## src/rtl/uart_rx_cfg_if.sv

```systemverilog
// uart_rx_cfg_if: serial line in, received word and status out.
// The receiver takes the slave side; the line driver and consumer take master.
interface uart_rx_cfg_if #(
  parameter int DATA_BITS = 8
);
  logic                 rs232_rx;
  logic [DATA_BITS-1:0] rx_data;
  logic                 po_flag;
  logic                 parity_err;
  logic                 frame_err;
  logic                 busy;

  modport master (
    output rs232_rx,
    input  rx_data,
    input  po_flag,
    input  parity_err,
    input  frame_err,
    input  busy
  );

  modport slave (
    input  rs232_rx,
    output rx_data,
    output po_flag,
    output parity_err,
    output frame_err,
    output busy
  );
endinterface

```

## src/rtl/uart_rx_cfg.sv

```systemverilog
// uart_rx_cfg: configurable UART receiver with 3-sample majority voting,
// false-start rejection, parity and framing error reporting.
module uart_rx_cfg #(
  parameter int CLK_FREQ   = 50_000_000,
  parameter int BAUD       = 9600,
  parameter int DATA_BITS  = 8,
  parameter int PARITY_EN  = 0,
  parameter int PARITY_ODD = 0,
  parameter int STOP_BITS  = 1
) (
  input  logic sclk,
  input  logic s_rst_n,
  uart_rx_cfg_if.slave bus
);

  localparam int BAUD_END = CLK_FREQ / BAUD - 1;
  localparam int BAUD_M   = BAUD_END / 2;
  localparam int CW       = $clog2(BAUD_END + 1);
  localparam int BW       = $clog2(DATA_BITS + 1);

  localparam logic [CW-1:0] C_END = CW'(BAUD_END);
  localparam logic [CW-1:0] C_SM1 = CW'(BAUD_M - 1);
  localparam logic [CW-1:0] C_SM  = CW'(BAUD_M);
  localparam logic [CW-1:0] C_SP1 = CW'(BAUD_M + 1);

  localparam logic [BW-1:0] B_DLAST = BW'(DATA_BITS - 1);
  localparam logic [BW-1:0] B_SLAST = BW'(STOP_BITS - 1);

  localparam logic P_EN  = (PARITY_EN != 0);
  localparam logic P_ODD = (PARITY_ODD != 0);

  if (DATA_BITS < 5 || DATA_BITS > 9) begin : g_bad_bits
    $error("uart_rx_cfg: DATA_BITS must be 5..9");
  end
  if (STOP_BITS < 1 || STOP_BITS > 2) begin : g_bad_stop
    $error("uart_rx_cfg: STOP_BITS must be 1 or 2");
  end
  if (BAUD_END < 3) begin : g_bad_baud
    $error("uart_rx_cfg: CLK_FREQ/BAUD must be at least 4");
  end

  typedef enum logic [2:0] {
    IDLE,
    START,
    DATA,
    PARITY,
    STOP
  } state_t;

  state_t state;
  state_t state_nxt;

  logic rx_r1;
  logic rx_r2;
  logic rx_r3;
  logic fall;

  logic [CW-1:0] baud_cnt;
  logic [BW-1:0] bit_cnt;

  logic smp0;
  logic smp1;
  logic maj;
  logic decide;
  logic bit_end;
  logic last_stop;

  logic [DATA_BITS-1:0] shreg;
  logic                 par_bit;
  logic                 ferr_lat;

  logic [DATA_BITS-1:0] word;
  logic                 flag;
  logic                 perr;
  logic                 ferr;

  assign fall = ~rx_r2 & rx_r3;

  assign decide  = (state != IDLE) && (baud_cnt == C_SP1);
  assign bit_end = (state != IDLE) && (baud_cnt == C_END);

  // third sample is the live rx_r2 at the decision count
  assign maj = (smp0 & smp1) | (smp0 & rx_r2) | (smp1 & rx_r2);

  assign last_stop = (state == STOP) && decide &&
                     (bit_cnt == B_SLAST);

  // three-flop synchroniser, idles high like the line
  always_ff @(posedge sclk or negedge s_rst_n) begin
    if (!s_rst_n) begin
      rx_r1 <= 1'b1;
      rx_r2 <= 1'b1;
      rx_r3 <= 1'b1;
    end else begin
      rx_r1 <= bus.rs232_rx;
      rx_r2 <= rx_r1;
      rx_r3 <= rx_r2;
    end
  end

  // state register
  always_ff @(posedge sclk or negedge s_rst_n) begin
    if (!s_rst_n) begin
      state <= IDLE;
    end else begin
      state <= state_nxt;
    end
  end

  // next state; the last stop bit exits early to catch a back-to-back start
  always_comb begin
    state_nxt = state;
    unique case (state)
      IDLE: begin
        if (fall) begin
          state_nxt = START;
        end
      end
      START: begin
        if (decide && maj) begin
          state_nxt = IDLE;
        end else if (bit_end) begin
          state_nxt = DATA;
        end
      end
      DATA: begin
        if (bit_end && (bit_cnt == B_DLAST)) begin
          state_nxt = P_EN ? PARITY : STOP;
        end
      end
      PARITY: begin
        if (bit_end) begin
          state_nxt = STOP;
        end
      end
      STOP: begin
        if (last_stop) begin
          state_nxt = IDLE;
        end
      end
      default: begin
        state_nxt = IDLE;
      end
    endcase
  end

  // bit-period counter, parked at zero whenever idle or about to idle
  always_ff @(posedge sclk or negedge s_rst_n) begin
    if (!s_rst_n) begin
      baud_cnt <= '0;
    end else if (state == IDLE || state_nxt == IDLE) begin
      baud_cnt <= '0;
    end else if (baud_cnt == C_END) begin
      baud_cnt <= '0;
    end else begin
      baud_cnt <= baud_cnt + 1'b1;
    end
  end

  // first two of the three centre samples
  always_ff @(posedge sclk or negedge s_rst_n) begin
    if (!s_rst_n) begin
      smp0 <= 1'b1;
      smp1 <= 1'b1;
    end else if (state != IDLE) begin
      if (baud_cnt == C_SM1) begin
        smp0 <= rx_r2;
      end
      if (baud_cnt == C_SM) begin
        smp1 <= rx_r2;
      end
    end
  end

  // bit index within the data or stop field
  always_ff @(posedge sclk or negedge s_rst_n) begin
    if (!s_rst_n) begin
      bit_cnt <= '0;
    end else if (state_nxt != state) begin
      bit_cnt <= '0;
    end else if (bit_end && (state == DATA || state == STOP)) begin
      bit_cnt <= bit_cnt + 1'b1;
    end
  end

  // data shift (first bit lands in bit 0), parity capture, stop errors
  always_ff @(posedge sclk or negedge s_rst_n) begin
    if (!s_rst_n) begin
      shreg    <= '0;
      par_bit  <= 1'b0;
      ferr_lat <= 1'b0;
    end else begin
      if (state == DATA && decide) begin
        shreg <= {maj, shreg[DATA_BITS-1:1]};
      end
      if (state == PARITY && decide) begin
        par_bit <= maj;
      end
      if (state == IDLE) begin
        ferr_lat <= 1'b0;
      end else if (state == STOP && decide && !maj) begin
        ferr_lat <= 1'b1;
      end
    end
  end

  // result registers; errors only ever accompany the flag
  always_ff @(posedge sclk or negedge s_rst_n) begin
    if (!s_rst_n) begin
      word <= '0;
      flag <= 1'b0;
      perr <= 1'b0;
      ferr <= 1'b0;
    end else begin
      flag <= last_stop;
      perr <= last_stop & P_EN & ((^shreg ^ par_bit) != P_ODD);
      ferr <= last_stop & (ferr_lat | ~maj);
      if (last_stop) begin
        word <= shreg;
      end
    end
  end

  assign bus.rx_data    = word;
  assign bus.po_flag    = flag;
  assign bus.parity_err = perr;
  assign bus.frame_err  = ferr;
  assign bus.busy       = (state != IDLE);

endmodule

```

## src/flat_wrapper.sv

```systemverilog
// flat-port wrapper written by rule: the top's interface ports become plain ports
module uart_rx_cfg_flat 
#(
  parameter int CLK_FREQ   = 50_000_000,
  parameter int BAUD       = 9600,
  parameter int DATA_BITS  = 8,
  parameter int PARITY_EN  = 0,
  parameter int PARITY_ODD = 0,
  parameter int STOP_BITS  = 1
)
  (sclk, s_rst_n, bus_rs232_rx, bus_rx_data, bus_po_flag, bus_parity_err, bus_frame_err, bus_busy);
  uart_rx_cfg_if #(.DATA_BITS(DATA_BITS)) bus_i ();
  input  logic sclk;
  input  logic s_rst_n;
  input wire logic [$bits(bus_i.rs232_rx)-1:0] bus_rs232_rx;
  output wire logic [$bits(bus_i.rx_data)-1:0] bus_rx_data;
  output wire logic [$bits(bus_i.po_flag)-1:0] bus_po_flag;
  output wire logic [$bits(bus_i.parity_err)-1:0] bus_parity_err;
  output wire logic [$bits(bus_i.frame_err)-1:0] bus_frame_err;
  output wire logic [$bits(bus_i.busy)-1:0] bus_busy;
  assign bus_i.rs232_rx = bus_rs232_rx;
  assign bus_rx_data = bus_i.rx_data;
  assign bus_po_flag = bus_i.po_flag;
  assign bus_parity_err = bus_i.parity_err;
  assign bus_frame_err = bus_i.frame_err;
  assign bus_busy = bus_i.busy;
  uart_rx_cfg #(.CLK_FREQ(CLK_FREQ), .BAUD(BAUD), .DATA_BITS(DATA_BITS), .PARITY_EN(PARITY_EN), .PARITY_ODD(PARITY_ODD), .STOP_BITS(STOP_BITS)) u_core (.sclk(sclk), .s_rst_n(s_rst_n), .bus(bus_i));
endmodule
```

## config.mk

```make
export PLATFORM = asap7
export DESIGN_NAME = uart_rx_cfg_flat
export DESIGN_NICKNAME = d
export VERILOG_FILES = /design/src/rtl/uart_rx_cfg_if.sv /design/src/rtl/uart_rx_cfg.sv /design/src/flat_wrapper.sv
export SDC_FILE = /design/constraint.sdc
export NUM_CORES = 1
export LEC_CHECK = 0
export BUFFER_PORTS_ARGS = -buffer_cell BUFx2_ASAP7_75t_R
export CORE_MARGIN = 1.5
export CORE_UTILIZATION = 28
export CORNER = BC
export CTS_BUF_LIST = BUFx4_ASAP7_75t_R BUFx8_ASAP7_75t_R
export DETAILED_ROUTE_END_ITERATION = 8
export SLEW_MARGIN = 20
export SYNTH_ARGS = -nofsm -noshare
export SYNTH_HDL_FRONTEND = slang
export SYNTH_SLANG_ARGS = --single-unit
export TNS_END_PERCENT = 30
```

## constraint.sdc

```tcl
# times in ps, capacitances in fF
create_clock -name sclk -period 620 [get_ports sclk]
set_input_delay 186 -clock sclk [delete_from_list [all_inputs] [get_ports sclk]]
set_output_delay 186 -clock sclk [all_outputs]
set_load 5 [all_outputs]
```

==> metrics.md, run 1 <==
| Metric | Value |
|---|---|
| Min cycle time layout | `362 ps` |
| Vias post-DR | `2030` |
| WHS | `31.1 ps` |
| Vias per std cell | `5.80` |
| Antenna viol nets, final | `0` |
| Worst-path clk slew | `20 ps` |
| Synth cell types | `35` |
| Crit-path cells | `AND3x2 -> INVx3 -> BUFx2` |
| CP max stage cell | `DFFASRHQNx1` |
| DR pass1 iterations | `2` |
| Area growth, synth to finish | `13.9%` |
| Setup bufs post-CTS | `0` |
| Critical path data required time | `434 ps` |
| Peak VDD IR | `0.00185 V` |
| Yosys Warn Count | `1` |
| IO Port Bufs | `13` |
| Initial Util | `29.2%` |
| Synth area leaders | `DFFASRHQNx1, NAND2x1, OA21x2, OA211x2, INVx1` |
| Number of remaining DRC errors | `0` |
| Wire length on M3 | `272 um` |
| Reg area | `16.7 um2` |
| GRT Total Usage | `3.63%` |
| CTS tree | `built` |
| Global-route wire length before repair | `920 um` |
| Post-DP HPWL | `400 um` |
| Total Wirelength | `551 um` |
| Slowest stage delay, CP | `67 ps` |
| Max H-tree Level | `2` |
| CTS Buf Count | `5` |
| Pleak | `0.0180 uW` |
| Startpoint Class | `flop` |
| Clock net sink count | `44` |
| Clk Latency, worst-skew pair | `44 ps` |
| Final design utilization | `33.3%` |
| CTS root buffer | `BUFx4` |
| CTS Buffer Depth | `2` |
| Die W | `13.9 um` |
| Row Count | `39` |
| M4 wire len | `34 um` |
| Die area | `194 um2` |
| Tightest Hold Check Type | `flop to flop` |
| Syn_area_per_cell | `0.152 um2` |
| Power per cell area | `4550 nW/um2` |
| Die height | `13.9 um` |
| Number of global-route vias before repair | `1907` |
| Post-Syn Area | `33.4 um2` |
| Share of cells above drive strength 1 | `30.9%` |
| Post-synth top area share | `50.0%` |
| Final WS setup | `258 ps` |
| Async SR Flop Fraction | `100%` |
| Largest net degree at the start of global routing | `45` |
| I/O pins | `15` |
| Maximum capacitance violations | `0` |
| Cts hold-fix bufs | `0` |
| Worst Setup End Kind | `output port` |
| Setup TNS | `0 ps` |
| Final setup violation count | `0` |
| Synth area leader | `DFFASRHQNx1` |
| Final nets | `274` |
| Fmax | `2760 MHz` |
| Post-synth top cells | `DFFASRHQNx1, INVx1, NAND2x1, OA21x2` |
| Number of fill cells | `535` |
| Outcome | `finished clean` |
| Core ar. | `114 um2` |
| Seq/Total Area, Yosys | `50.0%` |
| Critical Path AT | `176 ps` |
| Count leader, synth | `DFFASRHQNx1` |
| Peak fanout along the critical path | `10` |
| CP Class | `flop to output port` |
| Final hold violation count | `0` |
| Routability cong. | `0.517` |
| Total congestion overflow | `0` |
| Iter 0 DRT Violations | `43` |
| Unrepaired setup endpoints after global routing | `no` |
| Clock skew | `2.83 ps` |
| Fin crit share | `58.4%` |
| Worst slew pin tran | `153 ps` |
| Detailed-routing wirelength on M2 | `233 um` |
| Number of synthesized register bits | `44` |
| Ant. Diodes | `0` |
| Max-slew violations | `0` |
| CTS resizes | `0` |
| DR WL/cell | `1.57 um` |
| Tot Pwr | `173 uW` |
| Pre-CTS setup slack | `307 ps` |
| Synthesized instance count | `219` |
| Worst slew margin | `52.1%` |
| Ys flop type | `DFFASRHQNx1` |
| Multi-input logic area | `14.1 um2` |
-- area by class of cell --
class,count,share of cell area [%]
clock buffer,5,1.34
clock inverter,3,0.575
inverter,29,3.41
multi-input combinational,133,37.2
sequential,44,43.8
tap,78,5.98
tie,45,5.17
timing repair buffer,13,2.49
-- worst paths after layout --
path                                               from                            end  slack [ps]  depth (start not counted)
setup / recovery              u_core.state[0]$_DFF_PN0_                       bus_busy         258                          3
hold / removal                   u_core.rx_r1$_DFF_PN1_         u_core.rx_r2$_DFF_PN1_          31                          1
setup reg to reg           u_core.baud_cnt[0]$_DFF_PN0_  u_core.baud_cnt[12]$_DFF_PN0_         358                          6
hold reg to reg                  u_core.rx_r1$_DFF_PN1_         u_core.rx_r2$_DFF_PN1_          31                          1
max in group asynchronous                       s_rst_n         u_core.rx_r1$_DFF_PN1_         388                          1
min in group asynchronous                       s_rst_n  u_core.bit_cnt[1]$_DFFE_PN0P_         167                          1
-- worst max-delay path, delay by kind of cell (launching register included) --
family / cells / cell delay, ps
buffers and inverters: 2 / 29
and+or+nand+nor: 1 / 35
DFF: 1 / 67
-- state kept, by name, indices dropped and copies added, names as in the netlist --
| register | cells |
|---|---|
| u_core.baud_cnt | 13 |
| u_core.bit_cnt | 4 |
| u_core.bus.frame_err | 1 |
| u_core.bus.po_flag | 1 |
| u_core.bus.rx_data | 8 |
| u_core.ferr_lat | 1 |
| u_core.rx_r1 | 1 |
| u_core.rx_r2 | 1 |
| u_core.rx_r3 | 1 |
| u_core.shreg | 8 |
| u_core.smp0 | 1 |
| u_core.smp1 | 1 |
| u_core.state | 3 |
-- where the power goes --
group / leakage (uW) / internal [uW] / switching (uW)
clock network: 0.000527 / 21.8 / 36.3
registers: 0.00449 / 70.2 / 9.45
logic: 0.0130 / 16.6 / 18.8
total: 0.0180 / 109 / 64.6
-- layer usage --
layer,vias up,track usage (%),part of all wire [%]
M1,804,-,-
M2,1141,8.47,42
M3,74,6.84,49
M4,11,1.40,6.2
M5,0,1.06,1.8
M6,0,0,0
M7,-,0,0
-- cell families after synthesis --
logic type / synth area share (%)
simple gates: 22.4
flops: 50.0
other cells: 0.262
xor+xnor: 3.36
compound gates: 16.2
fa+ha+maj: 0.393
buf+inv: 7.42
-- metrics by stage --
step,std cells,cell area (um2)
2_1_floorplan,262,35.3
3_3_place_gp,342,37.3
3_5_place_dp,342,37.3
4_1_cts,350,38.0
5_1_grt,350,38.0
6_report,350,38.0
-- layout by cell type, fill, tap and decap left out, drive strengths merged --
| master | n |
|---|---|
| DFFASRHQN | 44 |
| TIEHI | 44 |
| INV | 32 |
| NAND2 | 21 |
| BUF | 18 |
| OA21 | 17 |
| AND3 | 14 |
| OA211 | 13 |
| AND2 | 11 |
| AOI21 | 9 |
| OR3 | 8 |
| OR4 | 6 |
| OR2 | 5 |
| AND5 | 5 |
| OR5 | 5 |
| OAI21 | 4 |
| XNOR2 | 4 |
| XOR2 | 3 |
| AND4 | 2 |
| AO21 | 2 |
| AO31 | 1 |
| MAJ | 1 |
| AO211 | 1 |
| NOR2 | 1 |
| TIELO | 1 |
(Power assumes the default switching activity.)
==> run 2: changes to the inputs <==
Clock period 620 ps to 380 ps, I/O delays scaled along.
==> run 2 against run 1 <==
Cell count did not move. Sequential power grew 63%. Critical path depth is the same. Clock skew about the same. Wire length shrank 1.8%. Die area unchanged. Sequential share of layout area decreased by 0.050 points. Highest routed layer unchanged.
==> metrics.md, run 2 (synthesis results as in run 1) <==
| Metric | Value |
|---|---|
| Outcome | `finished clean` |
| Clk Latency, worst-skew pair | `44 ps` |
| Peak fanout along the critical path | `10` |
| Top reg by flops | `u_core.baud_cnt` |
| CTS Buf Count | `5` |
| Startpoint Class | `flop` |
| Worst-path clk slew | `20 ps` |
| Total congestion overflow | `0` |
| Power per cell area | `7530 nW/um2` |
| WHS | `31.2 ps` |
| CP Class | `flop to output port` |
| Critical Path AT | `178 ps` |
| Global-route wire length before repair | `899 um` |
| Clk pwr share | `34.8%` |
| Antenna viol nets, final | `0` |
| Critical path data required time | `266 ps` |
| Final setup violation count | `0` |
| Logic pwr share | `20.0%` |
| Fmax | `3420 MHz` |
| Number of fill cells | `555` |
| Initial Util | `29.2%` |
| Worst slew margin | `51.9%` |
| Most frequent cells in the layout | `DFFASRHQNx1, TIEHIx1, INVx1` |
| Reg power frac | `45.2%` |
| Switching pwr | `108 uW` |
| DR pass1 iterations | `2` |
| Final nets | `274` |
| Total Wirelength | `541 um` |
| Cts hold-fix bufs | `0` |
| Ant. Diodes | `0` |
| Clock skew | `2.83 ps` |
| Max-slew violations | `0` |
| CTS tree | `built` |
| Worst slew pin tran | `154 ps` |
| CTS resizes | `0` |
| Net Sw Frac | `37.8%` |
| Share of cells above drive strength 1 | `30.9%` |
| Core ar. | `114 um2` |
| Min cycle time layout | `292 ps` |
| Internal power | `178 uW` |
| Iter 0 DRT Violations | `48` |
| Setup TNS | `0 ps` |
| Die height | `13.9 um` |
| Die W | `13.9 um` |
| Setup bufs post-CTS | `0` |
| Routability cong. | `0.522` |
| Number of global-route vias before repair | `1934` |
| Max H-tree Level | `2` |
| CTS Buffer Depth | `2` |
| Largest net degree at the start of global routing | `45` |
| GRT Total Usage | `3.45%` |
| CTS root buffer | `BUFx4` |
| Tightest Hold Check Type | `flop to flop` |
| Peak VDD IR | `0.00267 V` |
| Pleak | `0.0180 uW` |
| Number of remaining DRC errors | `0` |
| Row Count | `39` |
| Maximum capacitance violations | `0` |
| Vias per std cell | `6.01` |
| Final hold violation count | `0` |
| Worst Setup End Kind | `output port` |
| Max reg flops | `13` |
| Area growth, synth to finish | `14.1%` |
| I/O pins | `15` |
| Vias post-DR | `2104` |
| DR WL/cell | `1.55 um` |
| Die area | `194 um2` |
| Clock net sink count | `44` |
| IO Port Bufs | `13` |
| Post-DP HPWL | `391 um` |
| Fin crit share | `76.9%` |
| Unrepaired setup endpoints after global routing | `no` |
[run 2: cell types whose count changed in the layout (fill, tap and decap cells not counted)]
| cell | previous run | this run |
|---|---|---|
| INVx5 | 0 | 1 |
| INVx2 | 1 | 0 |
[run 2: power groups by stage]
stage | Combinational [uW] | Sequential [uW] | Clock [uW]
2_1_floorplan | 64.7 | 126 | 0
3_3_place_gp | 57.6 | 133 | 0
3_5_place_dp | 57.4 | 133 | 0
4_1_cts | 57.6 | 130 | 102
5_1_grt | 60.7 | 131 | 106
6_report | 57.5 | 130 | 99.7
[run 2: per-stage QoR]
step	area [um2]	setup WS (ps)	total power [uW]	std cells	utilization [%]
finish	38.1	87.8	287	350	33.3
CTS	38.1	88.1	289	350	33.3
global route	38.1	83.3	298	350	33.3
global placement	37.3	127	190	342	32.6
detailed placement	37.3	125	190	342	32.6
floorplan	35.3	136	190	262	-
[run 2: layout make-up]
class                           instances  area [um2]  area share, %
Sequential cell                        44        16.7           43.8
Multi-Input combinational cell        133        14.1           37.1
Tap cell                               78        2.27           5.97
Tie cell                               45        1.97           5.17
Inverter                               29        1.30           3.41
Timing Repair Buffer                   13       0.948           2.49
Clock buffer                            5       0.510           1.34
Clock inverter                          3       0.262          0.689
[run 2: layer usage]
| layer | wire (um) | global-route usage, % | vias up |
|---|---|---|---|
| M7 | 0 | 0 | - |
| M6 | 0 | 0 | 0 |
| M5 | 9 | 0.876 | 0 |
| M4 | 35 | 1.14 | 11 |
| M3 | 257 | 6.75 | 75 |
| M2 | 239 | 8.07 | 1214 |
| M1 | - | - | 804 |
[run 2: final timing paths]
path	start	depth (start not counted)	slack, ps	end
max in group asynchronous	s_rst_n	1	222	u_core.smp0$_DFFE_PN1P_
max reg2reg	u_core.baud_cnt[0]$_DFF_PN0_	6	119	u_core.baud_cnt[12]$_DFF_PN0_
max	u_core.state[0]$_DFF_PN0_	3	88	bus_busy
min in group asynchronous	s_rst_n	1	97	u_core.bit_cnt[2]$_DFFE_PN0P_
min reg2reg	u_core.rx_r1$_DFF_PN1_	1	31	u_core.rx_r2$_DFF_PN1_
min	u_core.rx_r1$_DFF_PN1_	1	31	u_core.rx_r2$_DFF_PN1_
[run 2: worst max-delay path, cell delays in order, from the launching register on]
cell and delay (ps):
DFFASRHQNx1 68, AND3x2 36, INVx3 8, BUFx2 20
==> run 3: changes to the inputs <==
Clock period 380 ps to 260 ps, I/O delays scaled along.
==> run 3 against run 2 <==
Setup slack got worse by 75 ps. Sequential share of layout area fell by 0.81 points. Count of clock-buffer cells in the layout is the same. Total power rose by 52%. Register-to-register slack got worse by 110 ps. Critical endpoint is now u_core.bit_cnt[3]$_DFFE_PN0P_. Largest power group unchanged. Highest routed layer unchanged.
==> metrics.md, run 3 (synthesis results as in run 1) <==
| Metric | Value |
|---|---|
| Outcome | `finished clean` |
| Setup TNS | `0 ps` |
| I/O pins | `15` |
| Max reg flops | `13` |
| Final setup violation count | `0` |
| Core ar. | `114 um2` |
| Peak VDD IR | `0.00374 V` |
| Crit. path cell count | `6` |
| Post-DP HPWL | `419 um` |
| Global-route wire length before repair | `954 um` |
| Area growth, synth to finish | `16.2%` |
| CP Class | `flop to flop` |
| Peak fanout along the critical path | `5` |
| Vias per std cell | `5.98` |
| Row Count | `39` |
| Worst Setup End Kind | `flop` |
| Final nets | `282` |
| Tightest Hold Check Type | `flop to flop` |
| Critical Path AT | `279 ps` |
| Unrepaired setup endpoints after global routing | `no` |
| Die height | `13.9 um` |
| Worst Setup SP | `u_core.baud_cnt[2]$_DFF_PN0_` |
| Placed Area | `38.0 um2` |
| Fmax | `4050 MHz` |
| CTS resizes | `0` |
| Final design utilization | `33.9%` |
| Fin crit share | `95.0%` |
| Die W | `13.9 um` |
| R2R cell count | `6` |
| Worst slew pin tran | `90.0 ps` |
| Critical path data required time | `292 ps` |
| Antenna viol nets, final | `0` |
| R2R Path End | `u_core.bit_cnt[3]$_DFFE_PN0P_` |
| CTS Buf Count | `5` |
| Cts hold-fix bufs | `0` |
| Net Sw Frac | `37.6%` |
| Routability cong. | `0.522` |
| Number of global-route vias before repair | `1960` |
| Clk pwr share | `34.1%` |
| Finished Cell Area | `38.8 um2` |
| Final hold violation count | `0` |
| Slowest stage delay, CP | `54 ps` |
| Share of cells above drive strength 1 | `32.9%` |
| Max H-tree Level | `2` |
| Total Wirelength | `567 um` |
| Reg power frac | `40.9%` |
| CTS root buffer | `BUFx4` |
| CP max stage cell | `DFFASRHQNx1` |
| Logic pwr share | `25.1%` |
| Worst slew margin | `71.9%` |
| Detailed-routing wirelength on M2 | `251 um` |
| Iter 0 DRT Violations | `50` |
| GRT Total Usage | `3.69%` |
| Pleak | `0.0189 uW` |
| Largest net degree at the start of global routing | `24` |
| Tot Pwr | `436 uW` |
| R2R setup slack | `13 ps` |
| Worst reg2reg path startpoint | `u_core.baud_cnt[2]$_DFF_PN0_` |
| Startpoint Class | `flop` |
| Ant. Diodes | `0` |
| DR WL/cell | `1.58 um` |
| Maximum capacitance violations | `0` |
| Pre-CTS setup slack | `16.2 ps` |
| Switching pwr | `164 uW` |
| IO Port Bufs | `13` |
| CTS Buffer Depth | `2` |
| Number of remaining DRC errors | `0` |
| Top reg by flops | `u_core.baud_cnt` |
| Min cycle time layout | `247 ps` |
| Crit-path cells | `OR3x2 -> OR5x1 -> OR5x2 -> OR3x1 -> XNOR2x2 -> AND2x2` |
| CP bufs+invs | `0` |
| CTS tree | `built` |
| Power per cell area | `11200 nW/um2` |
| Initial Util | `29.2%` |
| Max-slew violations | `0` |
| Wire length on M3 | `276 um` |
| Clock skew | `3.32 ps` |
| Clock net sink count | `44` |
| Final WS setup | `13.1 ps` |
| M4 wire len | `31 um` |
| Worst-path clk slew | `20 ps` |
| Internal power | `272 uW` |
| Die area | `194 um2` |
| Clk Latency, worst-skew pair | `44 ps` |
| Setup bufs post-CTS | `0` |
| Vias post-DR | `2140` |
| DR pass1 iterations | `2` |
| Worst setup path end | `u_core.bit_cnt[3]$_DFFE_PN0P_` |
| Cell family contributing the most delay on the critical path | `simple AND/OR/NAND/NOR gates` |
| Total congestion overflow | `0` |
| Most frequent cells in the layout | `DFFASRHQNx1, TIEHIx1, INVx1` |
-- run 3: power by group through the flow --
stage	combinational [uW]	clock (uW)	sequential (uW)
3_5_place_dp	109	0	183
5_1_grt	116	159	179
4_1_cts	110	152	178
6_report	109	149	178
2_1_floorplan	94.6	0	184
3_3_place_gp	109	0	183
-- run 3: final cells by class --
type / count / area [um2]
flip-flops and latches: 44 / 16.7
repair buffers: 21 / 1.65
fillers: 555 / 75.5
multi-input cells: 133 / 14.1
inverters: 29 / 1.30
clock inverters: 3 / 0.277
clock buffers: 5 / 0.510
well taps: 78 / 2.27
tie cells: 45 / 1.97
-- run 3: metal layers --
metal | part of all wire [%] | vias up | track usage (%)
M4 | 5.5 | 12 | 1.02
M6 | 0 | 0 | 0
M1 | - | 820 | -
M5 | 1.1 | 0 | 0.855
M3 | 49 | 87 | 7.01
M7 | 0 | - | 0
M2 | 44 | 1221 | 9.11
-- run 3: worst min path at each step --
stage                      startpoint                     end  depth (start not counted)
2_1_floorplan  u_core.rx_r1$_DFF_PN1_  u_core.rx_r2$_DFF_PN1_                          1
3_3_place_gp   u_core.rx_r1$_DFF_PN1_  u_core.rx_r2$_DFF_PN1_                          1
3_5_place_dp   u_core.rx_r1$_DFF_PN1_  u_core.rx_r2$_DFF_PN1_                          1
4_1_cts                  bus_rs232_rx  u_core.rx_r1$_DFF_PN1_                          1
5_1_grt                  bus_rs232_rx  u_core.rx_r1$_DFF_PN1_                          1
6_report       u_core.rx_r1$_DFF_PN1_  u_core.rx_r2$_DFF_PN1_                          1
-- run 3: metrics by stage --
stage	std cells	hold slack (ps)
2_1_floorplan	262	30.8
3_3_place_gp	350	30.9
3_5_place_dp	350	31.5
4_1_cts	358	30.9
5_1_grt	358	29.1
6_report	358	31.0
-- run 3: worst reg2reg max path, stage delays in order, from the launching register on --
cell and delay [ps]:
DFFASRHQNx1 54, OR3x2 32, OR5x1 42, OR5x2 46, OR3x1 26, XNOR2x2 22, AND2x2 14
